===== config.mk =====
export PLATFORM = ihp-sg13g2
export DESIGN_NAME = hex_display_scanner
export DESIGN_NICKNAME = d
export VERILOG_FILES = /design/src/rtl/hex_display_pkg.sv /design/src/rtl/hex_scan_timer.sv /design/src/rtl/hex_display_scanner.sv
export SDC_FILE = /design/constraint.sdc
export NUM_CORES = 1
export LEC_CHECK = 0
export BUFFER_PORTS_ARGS = -buffer_cell sg13g2_buf_2
export CAP_MARGIN = 20
export CORE_MARGIN = 20
export CORE_UTILIZATION = 57
export DETAILED_ROUTE_END_ITERATION = 16
export PLACE_DENSITY = 0.77
export SYNTH_ARGS = -nofsm -noshare
export SYNTH_HDL_FRONTEND = slang
export SYNTH_SLANG_ARGS = --single-unit

===== constraint.sdc =====
create_clock -name clk -period 1.9 [get_ports clk]
set_clock_uncertainty 0.1 [all_clocks]
set_input_delay 0.38 -clock clk [delete_from_list [all_inputs] [get_ports clk]]
set_output_delay 0.38 -clock clk [all_outputs]
set_load 0.01 [all_outputs]

===== src/rtl/hex_display_pkg.sv =====
// hex_display_pkg: shared segment constants, slot states and the hex-to-7-segment decoder
package hex_display_pkg;
  localparam logic [6:0] SEG_BLANK = 7'h7F;
  typedef enum logic {GAP, DRIVE} slot_state_t;
  // active-low gfedcba patterns for hex digits 0..F
  localparam logic [6:0] SEG_LUT [16] = '{
    7'h40, 7'h79, 7'h24, 7'h30, 7'h19, 7'h12, 7'h02, 7'h78,
    7'h00, 7'h10, 7'h08, 7'h03, 7'h27, 7'h21, 7'h06, 7'h0E
  };
  function automatic logic [6:0] hex_decode(input logic [3:0] hex);
    return SEG_LUT[hex];
  endfunction
endpackage


===== src/rtl/hex_scan_timer.sv =====
// hex_scan_timer: digit-slot timer, digit index, frame pulse and blink phase generator
module hex_scan_timer #(
  parameter int NUM_DIGITS = 4,
  parameter int REFRESH_DIV = 50000,
  parameter int BLINK_FRAMES = 64,
  localparam int TW = $clog2(REFRESH_DIV),
  localparam int IW = NUM_DIGITS > 1 ? $clog2(NUM_DIGITS) : 1,
  localparam int FW = BLINK_FRAMES > 1 ? $clog2(BLINK_FRAMES) : 1
) (
  input logic clk,
  input logic rst,
  output logic [TW-1:0] tick_cnt,
  output logic [IW-1:0] idx,
  output logic frame_done,
  output logic blink_phase
);
  logic [FW-1:0] frame_cnt;
  logic tick_last, idx_last, frame_last;
  always_comb begin
    tick_last = tick_cnt == TW'(REFRESH_DIV - 1);
    idx_last = idx == IW'(NUM_DIGITS - 1);
    frame_last = frame_cnt == FW'(BLINK_FRAMES - 1);
    frame_done = tick_last && idx_last;
  end
  always_ff @(posedge clk or posedge rst) begin
    if (rst) begin
      tick_cnt <= '0;
      idx <= '0;
      frame_cnt <= '0;
      blink_phase <= 1'b0;
    end else begin
      tick_cnt <= tick_last ? '0 : tick_cnt + 1'b1;
      if (tick_last) idx <= idx_last ? '0 : idx + 1'b1;
      if (frame_done) begin
        frame_cnt <= frame_last ? '0 : frame_cnt + 1'b1;
        if (frame_last) blink_phase <= ~blink_phase;
      end
    end
  end
endmodule


===== src/rtl/hex_display_scanner.sv =====
// hex_display_scanner: time-multiplexed common-anode 7-segment driver with blanking and blink
module hex_display_scanner
  import hex_display_pkg::*;
#(
  parameter int NUM_DIGITS = 4,
  parameter int REFRESH_DIV = 50000,
  parameter int BLINK_FRAMES = 64
) (
  input logic clk,
  input logic rst,
  input logic load,
  input logic [4*NUM_DIGITS-1:0] data,
  input logic blank_lz,
  input logic blink_en,
  output logic [6:0] seg,
  output logic [NUM_DIGITS-1:0] an,
  output logic frame_done
);
  localparam int TW = $clog2(REFRESH_DIV);
  localparam int IW = NUM_DIGITS > 1 ? $clog2(NUM_DIGITS) : 1;
  logic [4*NUM_DIGITS-1:0] shadow;
  logic [TW-1:0] tick_cnt;
  logic [IW-1:0] idx;
  logic blink_phase;
  slot_state_t slot;
  logic [NUM_DIGITS-1:0] sel, lz, an_nxt;
  logic [3:0] nib;
  logic [6:0] seg_nxt;
  logic zero_above, off;
  hex_scan_timer #(
    .NUM_DIGITS(NUM_DIGITS),
    .REFRESH_DIV(REFRESH_DIV),
    .BLINK_FRAMES(BLINK_FRAMES)
  ) u_timer (
    .clk(clk),
    .rst(rst),
    .tick_cnt(tick_cnt),
    .idx(idx),
    .frame_done(frame_done),
    .blink_phase(blink_phase)
  );
  always_ff @(posedge clk or posedge rst) begin
    if (rst) shadow <= '0;
    else if (load) shadow <= data;
  end
  // lz[i] marks digits whose own and all higher nibbles are zero; digit 0 is never blanked
  always_comb begin
    lz = '0;
    zero_above = 1'b1;
    for (int i = NUM_DIGITS - 1; i > 0; i--) begin
      zero_above = zero_above && shadow[4*i +: 4] == 4'h0;
      lz[i] = zero_above;
    end
  end
  always_comb begin
    slot = tick_cnt == '0 ? GAP : DRIVE;
    sel = NUM_DIGITS'(1) << idx;
    nib = 4'(shadow >> (4 * idx));
    off = slot == GAP || (blink_en && blink_phase) || (blank_lz && |(lz & sel));
    seg_nxt = off ? SEG_BLANK : hex_decode(nib);
    an_nxt = off ? '1 : ~sel;
  end
  always_ff @(posedge clk or posedge rst) begin
    if (rst) begin
      seg <= SEG_BLANK;
      an <= '1;
    end else begin
      seg <= seg_nxt;
      an <= an_nxt;
    end
  end
endmodule


===== ihp-sg13g2_excerpts/config.mk =====
# From ihp-sg13g2/config.mk (excerpt)
# The design's config.mk overrides what is set with ?=.
export DONT_USE_CELLS += \
sg13g2_lgcp_1 \
sg13g2_sighold \
sg13g2_slgcp_1 \
sg13g2_dfrbp_2
export CORE_MARGIN ?= 17.5
export PLACE_DENSITY ?= 0.65
export MIN_ROUTING_LAYER    ?= Metal2
export MAX_ROUTING_LAYER    ?= Metal5

===== ihp-sg13g2_excerpts/tech.lef =====
# From ihp-sg13g2/lef/sg13g2_tech.lef (excerpt)
LAYER Metal1
  TYPE ROUTING ;
  DIRECTION HORIZONTAL ;
  PITCH 0.42 ;
  WIDTH 0.16 ;
END Metal1
LAYER Metal2
  TYPE ROUTING ;
  DIRECTION VERTICAL ;
  PITCH 0.48 ;
  WIDTH 0.20 ;
END Metal2
LAYER Metal3
  TYPE ROUTING ;
  DIRECTION HORIZONTAL ;
  PITCH 0.42 ;
  WIDTH 0.20 ;
END Metal3
LAYER Metal4
  TYPE ROUTING ;
  DIRECTION VERTICAL ;
  PITCH 0.48 ;
  WIDTH 0.20 ;
END Metal4
LAYER Metal5
  TYPE ROUTING ;
  DIRECTION HORIZONTAL ;
  PITCH 0.42 ;
  WIDTH 0.20 ;
END Metal5
# From ihp-sg13g2/lef/sg13g2_stdcell.lef (excerpt)
SITE CoreSite
  CLASS CORE ;
  SIZE 0.48 BY 3.78 ;
END CoreSite

===== ihp-sg13g2_excerpts/setRC.tcl =====
# From ihp-sg13g2/setRC.tcl (excerpt)
# kohm/um and pF/um, for estimates until the routed wires are extracted.
set_layer_rc -layer Metal2 -resistance 2.53519E-03 -capacitance 1.69121E-04
set_layer_rc -layer Metal3 -resistance 1.54329E-03 -capacitance 1.82832E-04
set_layer_rc -layer Metal4 -resistance 6.31424E-04 -capacitance 1.66454E-04
set_layer_rc -layer Metal5 -resistance 6.84051E-04 -capacitance 8.57431E-05
set_wire_rc -signal -resistance 2.07259E-03 -capacitance 1.73072E-04
set_wire_rc -clock -resistance 2.48603E-03 -capacitance 1.44812E-04

===== ihp-sg13g2_excerpts/cells.lib =====
/* Parts of the Liberty data used for synthesis and timing (excerpt, values as in the source).
   Cells: for some kinds of gate, the type with the most instances after synthesis of run 1. It also
   covers part of the worst setup path after layout of run 1. Some of that path's arcs have their
   delay table, with only the index points near the path's slews and loads. The other tables are
   samples, cut to their first index points. Other cells, attributes and tables are omitted. */
/* ihp-sg13g2/lib/sg13g2_stdcell_typ_1p20V_25C.lib */
library (sg13g2_stdcell_typ_1p20V_25C) {
  delay_model : table_lookup;
  capacitive_load_unit (1,pf);
  leakage_power_unit : "1pW";
  time_unit : "1ns";
  voltage_unit : "1V";
  nom_temperature : 25;
  nom_voltage : 1.2;
  operating_conditions (sg13g2_stdcell_typ_1p20V_25C) {
    process : 1;
    temperature : 25;
    voltage : 1.2;
  }
  power_lut_template (POWER_7x7ds1) {
    variable_1 : input_transition_time;
    variable_2 : total_output_net_capacitance;
  }
  lu_table_template (TIMING_DELAY_7x7ds1) {
    variable_1 : input_net_transition;
    variable_2 : total_output_net_capacitance;
  }
  power_lut_template (passive_POWER_7x1ds1) {
    variable_1 : input_transition_time;
  }
  cell (sg13g2_buf_2) {
    area : 9.072;
    pin (X) {
      direction : "output";
      function : "A";
      timing () {
        related_pin : "A";
        timing_sense : positive_unate;
        timing_type : combinational;
        cell_rise (TIMING_DELAY_7x7ds1) {
          index_1 ("0.0186, 0.0966");
          index_2 ("0.001, 0.0468");
          values ( \
            "0.0560683, 0.126202", \
            "0.0935084, 0.164723" \
          );
        }
      }
    }
    pin (A) {
      direction : "input";
      capacitance : 0.00261926;
      rise_capacitance : 0.002663;
      fall_capacitance : 0.00257552;
    }
  }
  cell (sg13g2_dfrbpq_1) {
    area : 48.9888;
    cell_leakage_power : 510.516;
    pin (Q) {
      direction : "output";
      function : "IQ";
      timing () {
        related_pin : "CLK";
        timing_sense : non_unate;
        timing_type : rising_edge;
        cell_fall (TIMING_DELAY_7x7ds1) {
          index_1 ("0.0186, 0.0966");
          index_2 ("0.001, 0.0234, 0.039");
          values ( \
            "0.154285, 0.209118, 0.243731", \
            "0.191894, 0.246853, 0.281603" \
          );
        }
      }
    }
    pin (CLK) {
      direction : "input";
      capacitance : 0.00276968;
      rise_capacitance : 0.00296935;
      fall_capacitance : 0.00253673;
      internal_power () {
        rise_power (passive_POWER_7x1ds1) {
          index_1 ("0.0186, 0.0966, 0.174");
          values ( \
            "0.0110468, 0.0106605, 0.0106869" \
          );
        }
      }
    }
    pin (D) {
      direction : "input";
      capacitance : 0.00141962;
      rise_capacitance : 0.00140953;
      fall_capacitance : 0.00142972;
    }
    pin (RESET_B) {
      direction : "input";
      capacitance : 0.00508666;
      rise_capacitance : 0.00509659;
      fall_capacitance : 0.00507838;
    }
    ff (IQ,IQN) {
      clear : "RESET_B'";
      clocked_on : "CLK";
      next_state : "D";
    }
  }
  cell (sg13g2_inv_1) {
    area : 5.4432;
    cell_leakage_power : 63.0032;
    pin (Y) {
      direction : "output";
      function : "!(A)";
    }
    pin (A) {
      direction : "input";
      capacitance : 0.00286745;
      rise_capacitance : 0.0029192;
      fall_capacitance : 0.00281571;
    }
  }
  cell (sg13g2_nand2_1) {
    area : 7.2576;
    pin (Y) {
      direction : "output";
      function : "!(A*B)";
      timing () {
        related_pin : "A";
        timing_sense : negative_unate;
        timing_type : combinational;
        cell_fall (TIMING_DELAY_7x7ds1) {
          index_1 ("0.0966, 0.174");
          index_2 ("0.001, 0.0234");
          values ( \
            "0.0529312, 0.165599", \
            "0.0657727, 0.201198" \
          );
        }
      }
    }
    pin (A) {
      direction : "input";
      capacitance : 0.00288593;
      rise_capacitance : 0.00292764;
      fall_capacitance : 0.00284422;
    }
    pin (B) {
      direction : "input";
      capacitance : 0.00297812;
      rise_capacitance : 0.00309603;
      fall_capacitance : 0.0028602;
    }
  }
  cell (sg13g2_nor2b_2) {
    area : 12.7008;
    pin (Y) {
      direction : "output";
      function : "!(A+!B_N)";
      timing () {
        related_pin : "B_N";
        timing_sense : positive_unate;
        timing_type : combinational;
        cell_rise (TIMING_DELAY_7x7ds1) {
          index_1 ("0.0966, 0.174");
          index_2 ("0.001, 0.0468");
          values ( \
            "0.116584, 0.252127", \
            "0.14183, 0.278166" \
          );
        }
      }
    }
    pin (A) {
      direction : "input";
      capacitance : 0.00567165;
      rise_capacitance : 0.00582798;
      fall_capacitance : 0.00551533;
    }
    pin (B_N) {
      direction : "input";
      capacitance : 0.00268047;
      rise_capacitance : 0.00272502;
      fall_capacitance : 0.00263592;
    }
  }
  cell (sg13g2_nor4_1) {
    area : 10.8864;
    pin (Y) {
      direction : "output";
      function : "!(A+B+C+D)";
      timing () {
        related_pin : "A";
        timing_sense : negative_unate;
        timing_type : combinational;
        cell_rise (TIMING_DELAY_7x7ds1) {
          index_1 ("0.0186, 0.0966, 0.174");
          index_2 ("0.001, 0.0234");
          values ( \
            "0.11587, 0.382602", \
            "0.141161, 0.408673", \
            "0.158012, 0.427982" \
          );
        }
      }
    }
    pin (A) {
      direction : "input";
      capacitance : 0.00298675;
      rise_capacitance : 0.0029524;
      fall_capacitance : 0.00302109;
    }
    pin (B) {
      direction : "input";
      capacitance : 0.003003;
      rise_capacitance : 0.00299387;
      fall_capacitance : 0.00301212;
    }
    pin (C) {
      direction : "input";
      capacitance : 0.00297233;
      rise_capacitance : 0.00298617;
      fall_capacitance : 0.00295848;
    }
    pin (D) {
      direction : "input";
      capacitance : 0.00283259;
      rise_capacitance : 0.00292446;
      fall_capacitance : 0.00274073;
    }
  }
  cell (sg13g2_xnor2_1) {
    area : 14.5152;
    cell_leakage_power : 194.767;
    pin (Y) {
      direction : "output";
      function : "!(A^B)";
      internal_power () {
        related_pin : "B";
        rise_power (POWER_7x7ds1) {
          index_1 ("0.0186, 0.0966");
          index_2 ("0.001, 0.0234");
          values ( \
            "0.00795466, 0.0079216", \
            "0.00761747, 0.00777512" \
          );
        }
      }
    }
    pin (A) {
      direction : "input";
      capacitance : 0.00562179;
      rise_capacitance : 0.00565498;
      fall_capacitance : 0.0055886;
    }
    pin (B) {
      direction : "input";
      capacitance : 0.00508831;
      rise_capacitance : 0.00510961;
      fall_capacitance : 0.00506701;
    }
  }
}

Word-level counts from Yosys, hierarchy flattened
Memories as Yosys holds them, arrays and structs flattened.
Index checks and enable logic that the tools add are counted.
W data, S select, Z words.
- flip-flop bits (word level): 52
- ROM bits: 112
- bits of input ports: 21
- word-level logic and storage cells: 41
- memories kept: 1
- $add $sub $neg: 3
- $lt $le $gt $ge: 1
- equal/unequal tests: 3
- shift-type cells: 2
- muxes and demuxes: 7
- bitwise gates (word level): 4
- reduce and logical (&&, ||, !) cells: 13
- memories (memory ; depth ; width ; rd ports ; clocked after memory_dff ; write ports ; RTL line ; RTL):
    (name not given) ; 16 ; 7 ; 1 ; 0 ; 0 ; hex_display_pkg.sv:11 ; return SEG_LUT[hex];
- operators by type and width (cell ; number):
    $mux W7 ; 3
    $add A16 B1 Y16 const B ; 1
    $eq A16 B16 Y1 const B ; 1
    $logic_not A16 Y1 ; 1
    $mux W16 ; 1
    $shr A16 B4 Y4 ; 1
    $logic_not A4 Y1 ; 3
    $add A6 B1 Y6 const B ; 1
    $eq A6 B6 Y1 const B ; 1
    $mux W6 ; 1
    $ge A5 B5 Y1 const B ; 1
    $logic_and A1 B1 Y1 ; 5
    $not A4 Y5 ; 1
    $and A4 B4 Y4 ; 1
    $mux W4 ; 1
    $not A4 Y4 ; 1
    $reduce_or A4 Y1 ; 1
    $shl A1 B2 Y4 const A ; 1
    $add A2 B1 Y2 const B ; 1
    $eq A2 B2 Y1 const B ; 1
    $logic_or A1 B1 Y1 ; 2
    $mux W2 ; 1
    $reduce_and A2 Y1 ; 1
    $not A1 Y1 ; 1

Logic depth before layout (Yosys ltp)
Gate-level depths: netlist of run 1.
- depth in word-level cells: 8
- gate-level depth with buffers: 7
- depth with buffers taken out: 5

Modules after synthesis
A second synthesis of run 1 with hierarchy kept.
- cells, all modules: 223
- area total of the unflattened synthesis: 4501.5 sq um
- by module, submodules not included (module ; instances ; cells each ; area an instance (sq um) ; sequential area each (sq um)):
    hex_display_scanner ; 1 ; 122 ; 2487.5 ; 1322.7
    hex_scan_timer ; 1 ; 101 ; 2014.0 ; 1224.7

Least setup slack after synthesis of run 1
OpenSTA, ideal clock, no wires.
- path type: register -> output
- start point: reg u_timer.tick_cnt[8]
- end point: out frame_done
- arrival: 0.833 ns
- setup slack: 0.587 ns
- cell stages (with the launch flop): 5
- buffers on the path: 0
- cells stage by stage: dfrbpq_1 and2_2 nand4_1 nor3_2 nor2b_2
- word-level cells in the longest chain between the ends: 2
- ends and longest elaborated chain (item ; RTL line ; RTL):
    start: declaration ; hex_scan_timer.sv:12 ; output logic [TW-1:0] tick_cnt,
    start signal: assignment ; hex_scan_timer.sv:32 ; tick_cnt <= tick_last ? '0 : tick_cnt + 1'b1;
    $eq A16 B16 Y1 ; hex_scan_timer.sv:20 ; tick_last = tick_cnt == TW'(REFRESH_DIV - 1);
    $logic_and A1 B1 Y1 ; hex_scan_timer.sv:23 ; frame_done = tick_last && idx_last;
    end: declaration ; hex_display_scanner.sv:17 ; output logic frame_done
Every way passes these cells.

Worst setup path after layout of run 1
- start point: reg u_timer.tick_cnt[10]
- end point: out frame_done
The elaborated chain is that of the path after synthesis.

Use of the excerpt's cells after synthesis of run 1
- cells by type (cell type ; number ; total area (sq um)):
    dfrbpq_1 ; 52 ; 2547.4
    xnor2_1 ; 20 ; 290.3
    inv_1 ; 20 ; 108.9
    nand2_1 ; 16 ; 116.1
    nor4_1 ; 6 ; 65.3
    buf_2 ; 4 ; 36.3
    nor2b_2 ; 1 ; 12.7
    other types (22) ; 97 ; 1224.7
    total ; 216 ; 4401.7

Slew, load and delay along the final worst setup path of run 1
With extracted wires. A load is pins plus wire; the timer also models wire resistance, so a delay can differ from the table's value at that load.
- path type: register -> output
- launch clock arrival: 0.2330 ns
- arc by arc (cell type ; timing arc ; edge in and out ; wire delay to the input (ns) ; input transition (ns) ; load (pF) ; cell delay (ns) ; output arrival (ns)):
    dfrbpq_1 ; CLK -> Q ; rise -> fall ; 0.0000 ; 0.0485 ; 0.0240 ; 0.2248 ; 0.4578
    nor4_1 ; A -> Y ; fall -> rise ; 0.0003 ; 0.0795 ; 0.0062 ; 0.1980 ; 0.6561
    nand2_1 ; A -> Y ; rise -> fall ; 0.0001 ; 0.1620 ; 0.0112 ; 0.1240 ; 0.7801
    nor3_2 ; A -> Y ; fall -> rise ; 0.0001 ; 0.0968 ; 0.0067 ; 0.1208 ; 0.9010
    nor2b_2 ; B_N -> Y ; rise -> rise ; 0.0000 ; 0.1109 ; 0.0121 ; 0.1542 ; 1.0552
    buf_2 ; A -> X ; rise -> rise ; 0.0001 ; 0.0801 ; 0.0122 ; 0.1029 ; 1.1582
- arrival: 1.1584 ns
- required time: 1.4200 ns
- setup slack: 0.2616 ns

==> results.py, run 1 <==
metrics = {
    "sta": {
        "max_freq_ghz": 0.610,
        "slew_headroom": 0.895,
        "hold_violations": 0,
        "slew_viol_final": 0,
        "tightest_slew_ps": 263,
        "drv_fanout": 0,
        "fin_crit_ps": 1640,
        "rsz0062_at_grt": "no",
        "fin_crit_sh": 0.862,
        "setup_violations": 0,
        "final.setup.tns_ps": 0,
    },
    "critical_path": {
        "rrSetupSlack_ps": 480,
        "reg2reg_depth": 7,
        "path_buf_inv": 1,
        "rr_startpoint": "u_timer.tick_cnt[10]$_DFF_PP0_",
        "cp-startpoint": "u_timer.tick_cnt[10]$_DFF_PP0_",
        "crit_fanout": 5,
        "arrival_ps": 1160,
        "end_kind": "output pin",
        "crit_path_cell_trace": "nor4_1 -> nand2_1 -> nor3_2 -> nor2b_2 -> buf_2",
        "crit_end": "frame_done",
        "cpPeakStageDelay_ps": 220,
        "start_kind": "flop",
        "worstSetupPathType": "reg -> out",
        "cp_slowest_cell": "dfrbpq_1",
        "cp.depth": 5,
        "regToRegEndpoint": "u_timer.idx[1]$_DFFE_PP0P_",
        "cp.required_ps": 1420,
        "cp_top_family": "simple AND/OR/NAND/NOR gates",
    },
    "placed_design": {
        "portBuffers": 32,
        "place_congestion": 0.500,
        "dp.final_hpwl_um": 4700,
    },
    "clock_network": {
        "clk_latency_ps": 230,
        "holdBufCountCts": 0,
        "cts_setup_buffers": 0,
        "clkTransAtPathRegs_ps": 50,
        "cts-htree-levels": 3,
        "clkSinkCount": 52,
        "tritoncts": "built",
        "cts.root.buffer_cell": "buf_4",
        "cts_buffers": 9,
        "clock_path_buffers": 2,
        "cts-resized-gates": 0,
    },
    "power_and_ir_drop": {
        "p_leak_nw": 176,
        "powerDensity_mw_per_mm2": 427,
        "ir_drop_mv": 2.14,
    },
    "finish": {
        "final.fill_count": 351,
        "nets": 288,
        "layout_commonest_cell": "dfrbpq_1",
        "synthToLayoutAreaGrowth_pct": 10.3,
        "antenna_cells": 0,
        "drive_above_1_share": 0.164,
        "final_util": 0.668,
        "final_cell_mix": "dfrbpq_1, buf_2, inv_1",
    },
    "yosys": {
        "synth-seq-cells": 52,
        "synth_nets": 237,
        "ys_warn_count": 1,
        "synthTopCellsByArea": "dfrbpq_1, mux2_1, xnor2_1",
        "syn-instance-count": 216,
        "synth_ff_type": "dfrbpq_1",
        "synth_area_mm2": 0.00440,
        "yosysTopAreaCellShare": 0.579,
        "yosysSeqAreaShare": 0.579,
        "ys_types": 29,
        "synth_largest_area_cell": "dfrbpq_1",
        "syn_avg_cell_area_um2": 20.4,
    },
    "die": {
        "io_pins": 33,
        "start_util": 0.606,
        "die_area_mm2": 0.0164,
        "nWellTaps": 0,
        "dieHeight_um": 128,
        "num_rows": 22,
        "core_region_area_mm2": 0.00726,
        "die_w_um": 128,
    },
    "global_routing": {
        "grt_usage": 0.0564,
        "gr-usage-metal4": 0,
        "globalRouteOverflowTotal": 0,
        "antenna_found_initial": 0,
        "metal2_usage": 0.138,
        "grt_pass1_wl_um": 10100,
        "top_usage_layer": "Metal2",
        "grt_pass1_vias": 1686,
        "grt_max_degree": 9,
        "metal3_usage": 0.0927,
    },
    "flow_run": {
        "max-cap-violations": 0,
    },
    "drt": {
        "dr_total_vias": 1569,
        "wl_metal2_um": 3330,
        "wl_metal3_um": 2730,
        "route.detailed.wl_per_inst_um": 22.5,
        "first_pass_iters": 4,
        "drcViolationCount": 0,
        "drt_first_iter_violations": 66,
        "post_drt_via_cell_ratio": 5.83,
        "dr_wl_metal4_um": 6,
        "drt_wl_total_um": 6060,
        "postRouteAntennaNets": 0,
    },
    "outcome": {
        "outcome": "finished, final reports clean",
    },
    "worst_hold_path": {
        "hp-class": "reg -> reg",
    },
}
-- logic make-up after synthesis --
| group | Yosys count | synth area share |
|---|---|---|
| buffers and inverters | 29 | 0.0503 |
| muxes | 20 | 0.101 |
| DFF | 52 | 0.579 |
| xor gates and xnor gates | 25 | 0.0824 |
| AOI/OAI and AO/OA | 10 | 0.0239 |
| and+or+nand+nor | 80 | 0.164 |
-- synthesized netlist by cell type, types with 3 or more instances --
library cell and n:
dfrbpq_1 52, inv_1 20, xnor2_1 20, mux2_1 16
nand2_1 16, nor2_1 14, nor3_1 13, nand3_1 9
nand4_1 8, nor4_1 6, xor2_1 5, a21oi_1 4
buf_2 4, mux4_1 4, nor2b_1 3, o21ai_1 3
-- report_power, final --
part,switching [mW],total (mW),internal [mW]
registers,0.0186,1.53,1.51
clock network,0.225,0.406,0.181
logic,0.0652,0.136,0.0708
-- how the worst min path moves through the flow --
stage	to	from	slack, ps	cells past startpoint
4_1_cts	u_timer.blink_phase$_DFFE_PP0P_	u_timer.blink_phase$_DFFE_PP0P_	190	1
6_report	u_timer.frame_cnt[2]$_DFFE_PP0P_	u_timer.frame_cnt[2]$_DFFE_PP0P_	180	1
3_5_place_dp	u_timer.frame_cnt[4]$_DFFE_PP0P_	u_timer.frame_cnt[4]$_DFFE_PP0P_	170	1
5_1_grt	shadow[8]$_DFFE_PP0P_	data[8]	210	2
2_1_floorplan	u_timer.frame_cnt[0]$_DFFE_PP0P_	u_timer.frame_cnt[0]$_DFFE_PP0P_	150	1
3_3_place_gp	u_timer.blink_phase$_DFFE_PP0P_	u_timer.blink_phase$_DFFE_PP0P_	170	1
-- registers in the layout, summed over array words and instances (netlist names) --
| register | flops |
|---|---|
| shadow | 16 |
| u_timer.tick_cnt | 16 |
| seg | 7 |
| u_timer.frame_cnt | 6 |
| an | 4 |
| u_timer.idx | 2 |
| u_timer.blink_phase | 1 |
-- per-layer routing --
metal,vias to the layer above,part of all wire
Metal1,881,-
Metal3,4,0.45
Metal5,-,0
Metal4,0,0.00099
Metal2,684,0.55
-- stage by stage --
stage          area, um^2  power [mW]  worst slack, ps  cells  hold WS (ps)
2_1_floorplan        4400        1.64              302    216           155
3_3_place_gp         4700        1.68              553    256           173
3_5_place_dp         4700        1.69              483    256           175
4_1_cts              4860        2.09              235    269           190
5_1_grt              4860        2.14              126    269           205
6_report             4860        2.07              262    269           185
-- cell type report --
| type | count | area [um^2] | share of cell area |
|---|---|---|---|
| clock inverters | 4 | 21.8 | 0.00448 |
| inverters | 20 | 109 | 0.0224 |
| repair buffers | 49 | 414 | 0.0852 |
| clock buffers | 9 | 131 | 0.0269 |
| flip-flops and latches | 52 | 2550 | 0.525 |
| multi-input cells | 135 | 1630 | 0.336 |
Power figures use the tool's default switching activity.
==> run 2: changes to the inputs <==
- SYNTH_HIERARCHICAL: default -> 1
==> results.py, run 2 <==
metrics = {
    "finish": {
        "synthToLayoutAreaGrowth_pct": 8.83,
        "layout_commonest_cell": "dfrbpq_1",
        "drive_above_1_share": 0.164,
        "layoutNonFillerInstCount": 274,
        "nets": 293,
        "largestRegisters": "shadow x16, u_timer/tick_cnt x16, seg x7",
        "final_cell_mix": "dfrbpq_1, buf_2, inv_1",
        "finish.instance_area_mm2": 0.00490,
        "antenna_cells": 0,
        "final_util": 0.667,
    },
    "sta": {
        "fin_crit_sh": 0.893,
        "max_freq_ghz": 0.590,
        "slew_headroom": 0.890,
        "setup_violations": 0,
        "rsz0062_at_grt": "no",
        "fin_crit_ps": 1700,
        "final.setup.tns_ps": 0,
        "tightest_slew_ps": 277,
        "hold_violations": 0,
        "drv_fanout": 0,
        "slew_viol_final": 0,
    },
    "clock_network": {
        "clkTransAtPathRegs_ps": 50,
        "clkSinkCount": 52,
        "holdBufCountCts": 0,
        "cts_buffers": 9,
        "clock_path_buffers": 2,
        "tritoncts": "built",
        "cts-htree-levels": 3,
        "cts.root.buffer_cell": "buf_4",
        "clk_latency_ps": 230,
        "cts_setup_buffers": 0,
        "cts-resized-gates": 0,
    },
    "global_routing": {
        "antenna_found_initial": 0,
        "globalRouteOverflowTotal": 0,
        "grt_max_degree": 9,
        "grt_usage": 0.0567,
        "grt_pass1_vias": 1740,
        "grt_pass1_wl_um": 10200,
    },
    "critical_path": {
        "rrSetupSlack_ps": 440,
        "arrival_ps": 1220,
        "worstSetupPathType": "reg -> out",
        "regToRegEndpoint": "u_timer/tick_cnt[15]$_DFF_PP0_",
        "reg2reg_depth": 5,
        "crit_path_cell_trace": "inv_1 -> nor4_1 -> nand3_1 -> nor2_1 -> buf_2",
        "rr_startpoint": "u_timer/tick_cnt[0]$_DFF_PP0_",
        "start_kind": "flop",
        "cp.required_ps": 1420,
        "cp-startpoint": "u_timer/tick_cnt[6]$_DFF_PP0_",
        "cp_slowest_cell": "dfrbpq_1",
        "cpPeakStageDelay_ps": 230,
        "end_kind": "output pin",
        "crit_fanout": 5,
    },
    "yosys": {
        "synth_xor_area_frac": 0.0742,
        "syn_avg_cell_area_um2": 20.2,
        "syn-instance-count": 223,
        "synth_largest_area_cell": "dfrbpq_1",
        "yosysSeqAreaShare": 0.566,
        "synth_common_cells": "dfrbpq_1, inv_1, nand2_1, mux2_1, nor2_1",
        "synth-compound-area-share": 0.0355,
        "synth_comb_area_leader": "simple AND/OR/NAND/NOR gates",
        "ys_types": 29,
        "synth_nets": 244,
        "yosysMostFrequentCell": "dfrbpq_1",
        "synthSimpleGateAreaFrac": 0.156,
        "synthTopCellsByArea": "dfrbpq_1, mux2_1, xnor2_1",
        "synth.mux.area_fraction": 0.107,
        "yosysTopAreaCellShare": 0.566,
        "synth_ff_type": "dfrbpq_1",
        "ys_warn_count": 4,
        "synth_area_mm2": 0.00450,
        "synth-seq-cells": 52,
    },
    "placed_design": {
        "placed_cells": 261,
        "portBuffers": 32,
        "dpl_cell_area_mm2": 0.00475,
        "dp.final_hpwl_um": 4810,
        "place_congestion": 0.511,
    },
    "worst_hold_path": {
        "hp-class": "reg -> reg",
        "hold_path_end": "u_timer/frame_cnt[5]$_DFFE_PP0P_",
        "hp-start": "u_timer/frame_cnt[5]$_DFFE_PP0P_",
        "min_delay_path_depth": 1,
    },
    "drt": {
        "postRouteAntennaNets": 0,
        "drt_first_iter_violations": 75,
        "wl_metal3_um": 2930,
        "drcViolationCount": 0,
        "dr_total_vias": 1644,
        "drt_wl_total_um": 6230,
        "first_pass_iters": 4,
        "post_drt_via_cell_ratio": 6.00,
        "wl_metal2_um": 3200,
        "dr_wl_metal4_um": 104,
        "route.detailed.wl_per_inst_um": 22.7,
    },
    "die": {
        "nWellTaps": 0,
        "core_region_area_mm2": 0.00734,
        "die_area_mm2": 0.0166,
        "io_pins": 33,
        "start_util": 0.613,
        "dieHeight_um": 129,
        "die_w_um": 129,
        "num_rows": 22,
    },
    "power_and_ir_drop": {
        "powerDensity_mw_per_mm2": 423,
        "p_leak_nw": 180,
        "ir_drop_mv": 3.35,
        "finalPower_mw": 2.07,
    },
    "outcome": {
        "outcome": "finished, final reports clean",
    },
    "flow_run": {
        "max-cap-violations": 0,
    },
}
[run 2: cell types whose count changed after synthesis, moves of 3 or more]
cell     delta
xor2_1      +3
nor3_1      -6
nor2b_1     -3
xnor2_1     -5
nor4_1      +3
inv_1       +3
o21ai_1     +4
nand4_1     -3
or2_1       +3
nand2_1     +7
[run 2: where the power goes]
part           switching [mW]  internal, mW  total (mW)
Combinational          0.0685        0.0735       0.142
Sequential             0.0193          1.51        1.53
Clock                   0.218         0.181       0.399
Total                   0.306          1.77        2.07
[run 2: per-stage QoR]
step                      hold slack [ps]  worst slack (ps)
after global placement                168               487
after global routing                  203              64.0
after detailed placement              170               446
final                                 181               204
after CTS                             186               198
after floorplan                       156               591
[run 2: cell type report]
| cell class | count | area [um^2] |
|---|---|---|
| sequential | 52 | 2550 |
| fill | 346 | 2450 |
| multi-input combinational | 139 | 1670 |
| timing repair buffer | 47 | 399 |
| clock buffer | 9 | 131 |
| inverter | 23 | 125 |
| clock inverter | 4 | 21.8 |
[run 2: worst max path at each step]
stage	slack, ps	to
CTS	200	frame_done
finish	200	frame_done
global route	60	frame_done
detailed placement	450	u_timer/tick_cnt[15]$_DFF_PP0_
floorplan	590	u_timer/tick_cnt[15]$_DFF_PP0_
global placement	490	frame_done
[run 2: kinds of logic after synthesis]
group,after synthesis
flip-flops,52
AO/OA/AOI/OAI,15
multiplexers,22
AND/OR/NAND/NOR,79
XOR/XNOR,23
buffers and inverters,32
[run 2: worst max-delay path: cells and delay by family, from the launching register on]
kind                   cells  cell delay, ps
flip-flops                 1             230
buffers and inverters      2             170
AND/OR/NAND/NOR            3             590
[run 2: layer usage]
metal,global-route usage,share of wire,vias up
Metal1,-,-,900
Metal2,0.135,0.51,732
Metal3,0.0963,0.47,12
Metal4,0,0.017,0
Metal5,0,0,-
==> run 3: changes to the inputs <==
- RECOVER_POWER: default -> 50
==> results.py, run 3 (synthesis gave the netlist of run 2 again) <==
metrics = {
    "die": {
        "nWellTaps": 0,
        "io_pins": 33,
        "dieHeight_um": 129,
        "num_rows": 22,
        "start_util": 0.613,
        "die_area_mm2": 0.0166,
        "die_w_um": 129,
        "core_region_area_mm2": 0.00734,
    },
    "sta": {
        "max_freq_ghz": 0.590,
        "slew_viol_final": 0,
        "final.setup.tns_ps": 0,
        "tightest_slew_ps": 277,
        "slew_headroom": 0.890,
        "drv_fanout": 0,
        "fin_crit_sh": 0.893,
        "hold_violations": 0,
        "rsz0062_at_grt": "no",
        "fin_crit_ps": 1700,
        "setup_violations": 0,
    },
    "clock_network": {
        "clkTransAtPathRegs_ps": 50,
        "tritoncts": "built",
        "cts-resized-gates": 0,
        "clkSinkCount": 52,
        "cts-htree-levels": 3,
        "clk_latency_ps": 230,
        "cts_buffers": 9,
        "cts.root.buffer_cell": "buf_4",
        "holdBufCountCts": 0,
        "clock_path_buffers": 2,
        "cts_setup_buffers": 0,
    },
    "critical_path": {
        "crit_fanout": 5,
        "worstSetupPathType": "reg -> out",
        "start_kind": "flop",
        "cp.required_ps": 1420,
        "crit_path_cell_trace": "inv_1 -> nor4_1 -> nand3_1 -> nor2_1 -> buf_2",
        "arrival_ps": 1220,
        "end_kind": "output pin",
        "reg2reg_depth": 5,
        "regToRegEndpoint": "u_timer/tick_cnt[15]$_DFF_PP0_",
        "rr_startpoint": "u_timer/tick_cnt[0]$_DFF_PP0_",
        "rrSetupSlack_ps": 440,
        "cp_top_family": "simple AND/OR/NAND/NOR gates",
        "cpPeakStageDelay_ps": 230,
        "path_buf_inv": 2,
        "cp_slowest_cell": "dfrbpq_1",
    },
    "power_and_ir_drop": {
        "finalPower_mw": 2.07,
        "ir_drop_mv": 3.35,
        "powerDensity_mw_per_mm2": 424,
        "p_leak_nw": 180,
    },
    "global_routing": {
        "grt_pass1_vias": 1740,
        "antenna_found_initial": 0,
        "globalRouteOverflowTotal": 0,
        "grt_usage": 0.0567,
        "grt_max_degree": 9,
        "grt_pass1_wl_um": 10200,
    },
    "worst_hold_path": {
        "min_delay_path_depth": 1,
        "hp-class": "reg -> reg",
        "hold_path_end": "u_timer/frame_cnt[5]$_DFFE_PP0P_",
        "hp-start": "u_timer/frame_cnt[5]$_DFFE_PP0P_",
    },
    "finish": {
        "synthToLayoutAreaGrowth_pct": 8.79,
        "largestRegisters": "shadow x16, u_timer/tick_cnt x16, seg x7",
        "multi_input_area_mm2": 0.00167,
        "final_cell_mix": "dfrbpq_1, buf_2, inv_1",
        "nets": 293,
        "antenna_cells": 0,
        "layoutNonFillerInstCount": 274,
        "regArea_mm2": 0.00255,
        "layout_commonest_cell": "dfrbpq_1",
        "final.fill_count": 347,
        "drive_above_1_share": 0.161,
        "finish.instance_area_mm2": 0.00490,
    },
    "drt": {
        "first_pass_iters": 4,
        "route.detailed.wl_per_inst_um": 22.8,
        "dr_total_vias": 1644,
        "post_drt_via_cell_ratio": 6.00,
        "drt_wl_total_um": 6230,
        "drt_first_iter_violations": 75,
        "wl_metal3_um": 2930,
        "dr_wl_metal4_um": 104,
        "wl_metal2_um": 3200,
        "postRouteAntennaNets": 0,
        "drcViolationCount": 0,
    },
    "placed_design": {
        "dp.final_hpwl_um": 4810,
        "dpl_cell_area_mm2": 0.00475,
        "placed_cells": 261,
        "portBuffers": 32,
        "place_congestion": 0.511,
    },
    "flow_run": {
        "max-cap-violations": 0,
    },
    "outcome": {
        "outcome": "finished, final reports clean",
    },
}
## run 3: cell count changes in the layout (fill, tap and decap cells not counted)
cell   previous run  this run
buf_1            15        16
buf_2            32        31
## run 3: layer usage
layer   part of all wire  global-route usage  vias to the layer above
Metal3              0.47              0.0963                       12
Metal1                 -                   -                      900
Metal2              0.51               0.135                      732
Metal4             0.017                   0                        0
Metal5                 0                   0                        -
## run 3: area by class of cell
class,count,share of cell area
Multi-Input combinational cell,139,0.342
Clock inverter,4,0.00445
Inverter,23,0.0256
Sequential cell,52,0.520
Timing Repair Buffer,47,0.0811
Clock buffer,9,0.0267
## run 3: worst max path at each step
stage / startpoint / to / slack (ps) / depth (start not counted)
after floorplan: u_timer/tick_cnt[0]$_DFF_PP0_ / u_timer/tick_cnt[15]$_DFF_PP0_ / 590 / 5
after global placement: u_timer/tick_cnt[12]$_DFF_PP0_ / frame_done / 490 / 5
after detailed placement: u_timer/tick_cnt[0]$_DFF_PP0_ / u_timer/tick_cnt[15]$_DFF_PP0_ / 450 / 5
after CTS: u_timer/tick_cnt[12]$_DFF_PP0_ / frame_done / 200 / 5
after global routing: u_timer/tick_cnt[0]$_DFF_PP0_ / frame_done / 60 / 5
final: u_timer/tick_cnt[6]$_DFF_PP0_ / frame_done / 200 / 5
## run 3: report_power, final
group	switching, mW	internal, mW
clock network	0.218	0.181
logic	0.0685	0.0733
registers	0.0193	1.51
total	0.306	1.77
## run 3: stage by stage
stage / util / hold WS (ps) / worst slack [ps]
3_5_place_dp: 0.646 / 170 / 446
6_report: 0.667 / 181 / 204
4_1_cts: 0.667 / 186 / 198
5_1_grt: 0.667 / 203 / 64.0
3_3_place_gp: 0.646 / 168 / 487
2_1_floorplan: - / 156 / 591
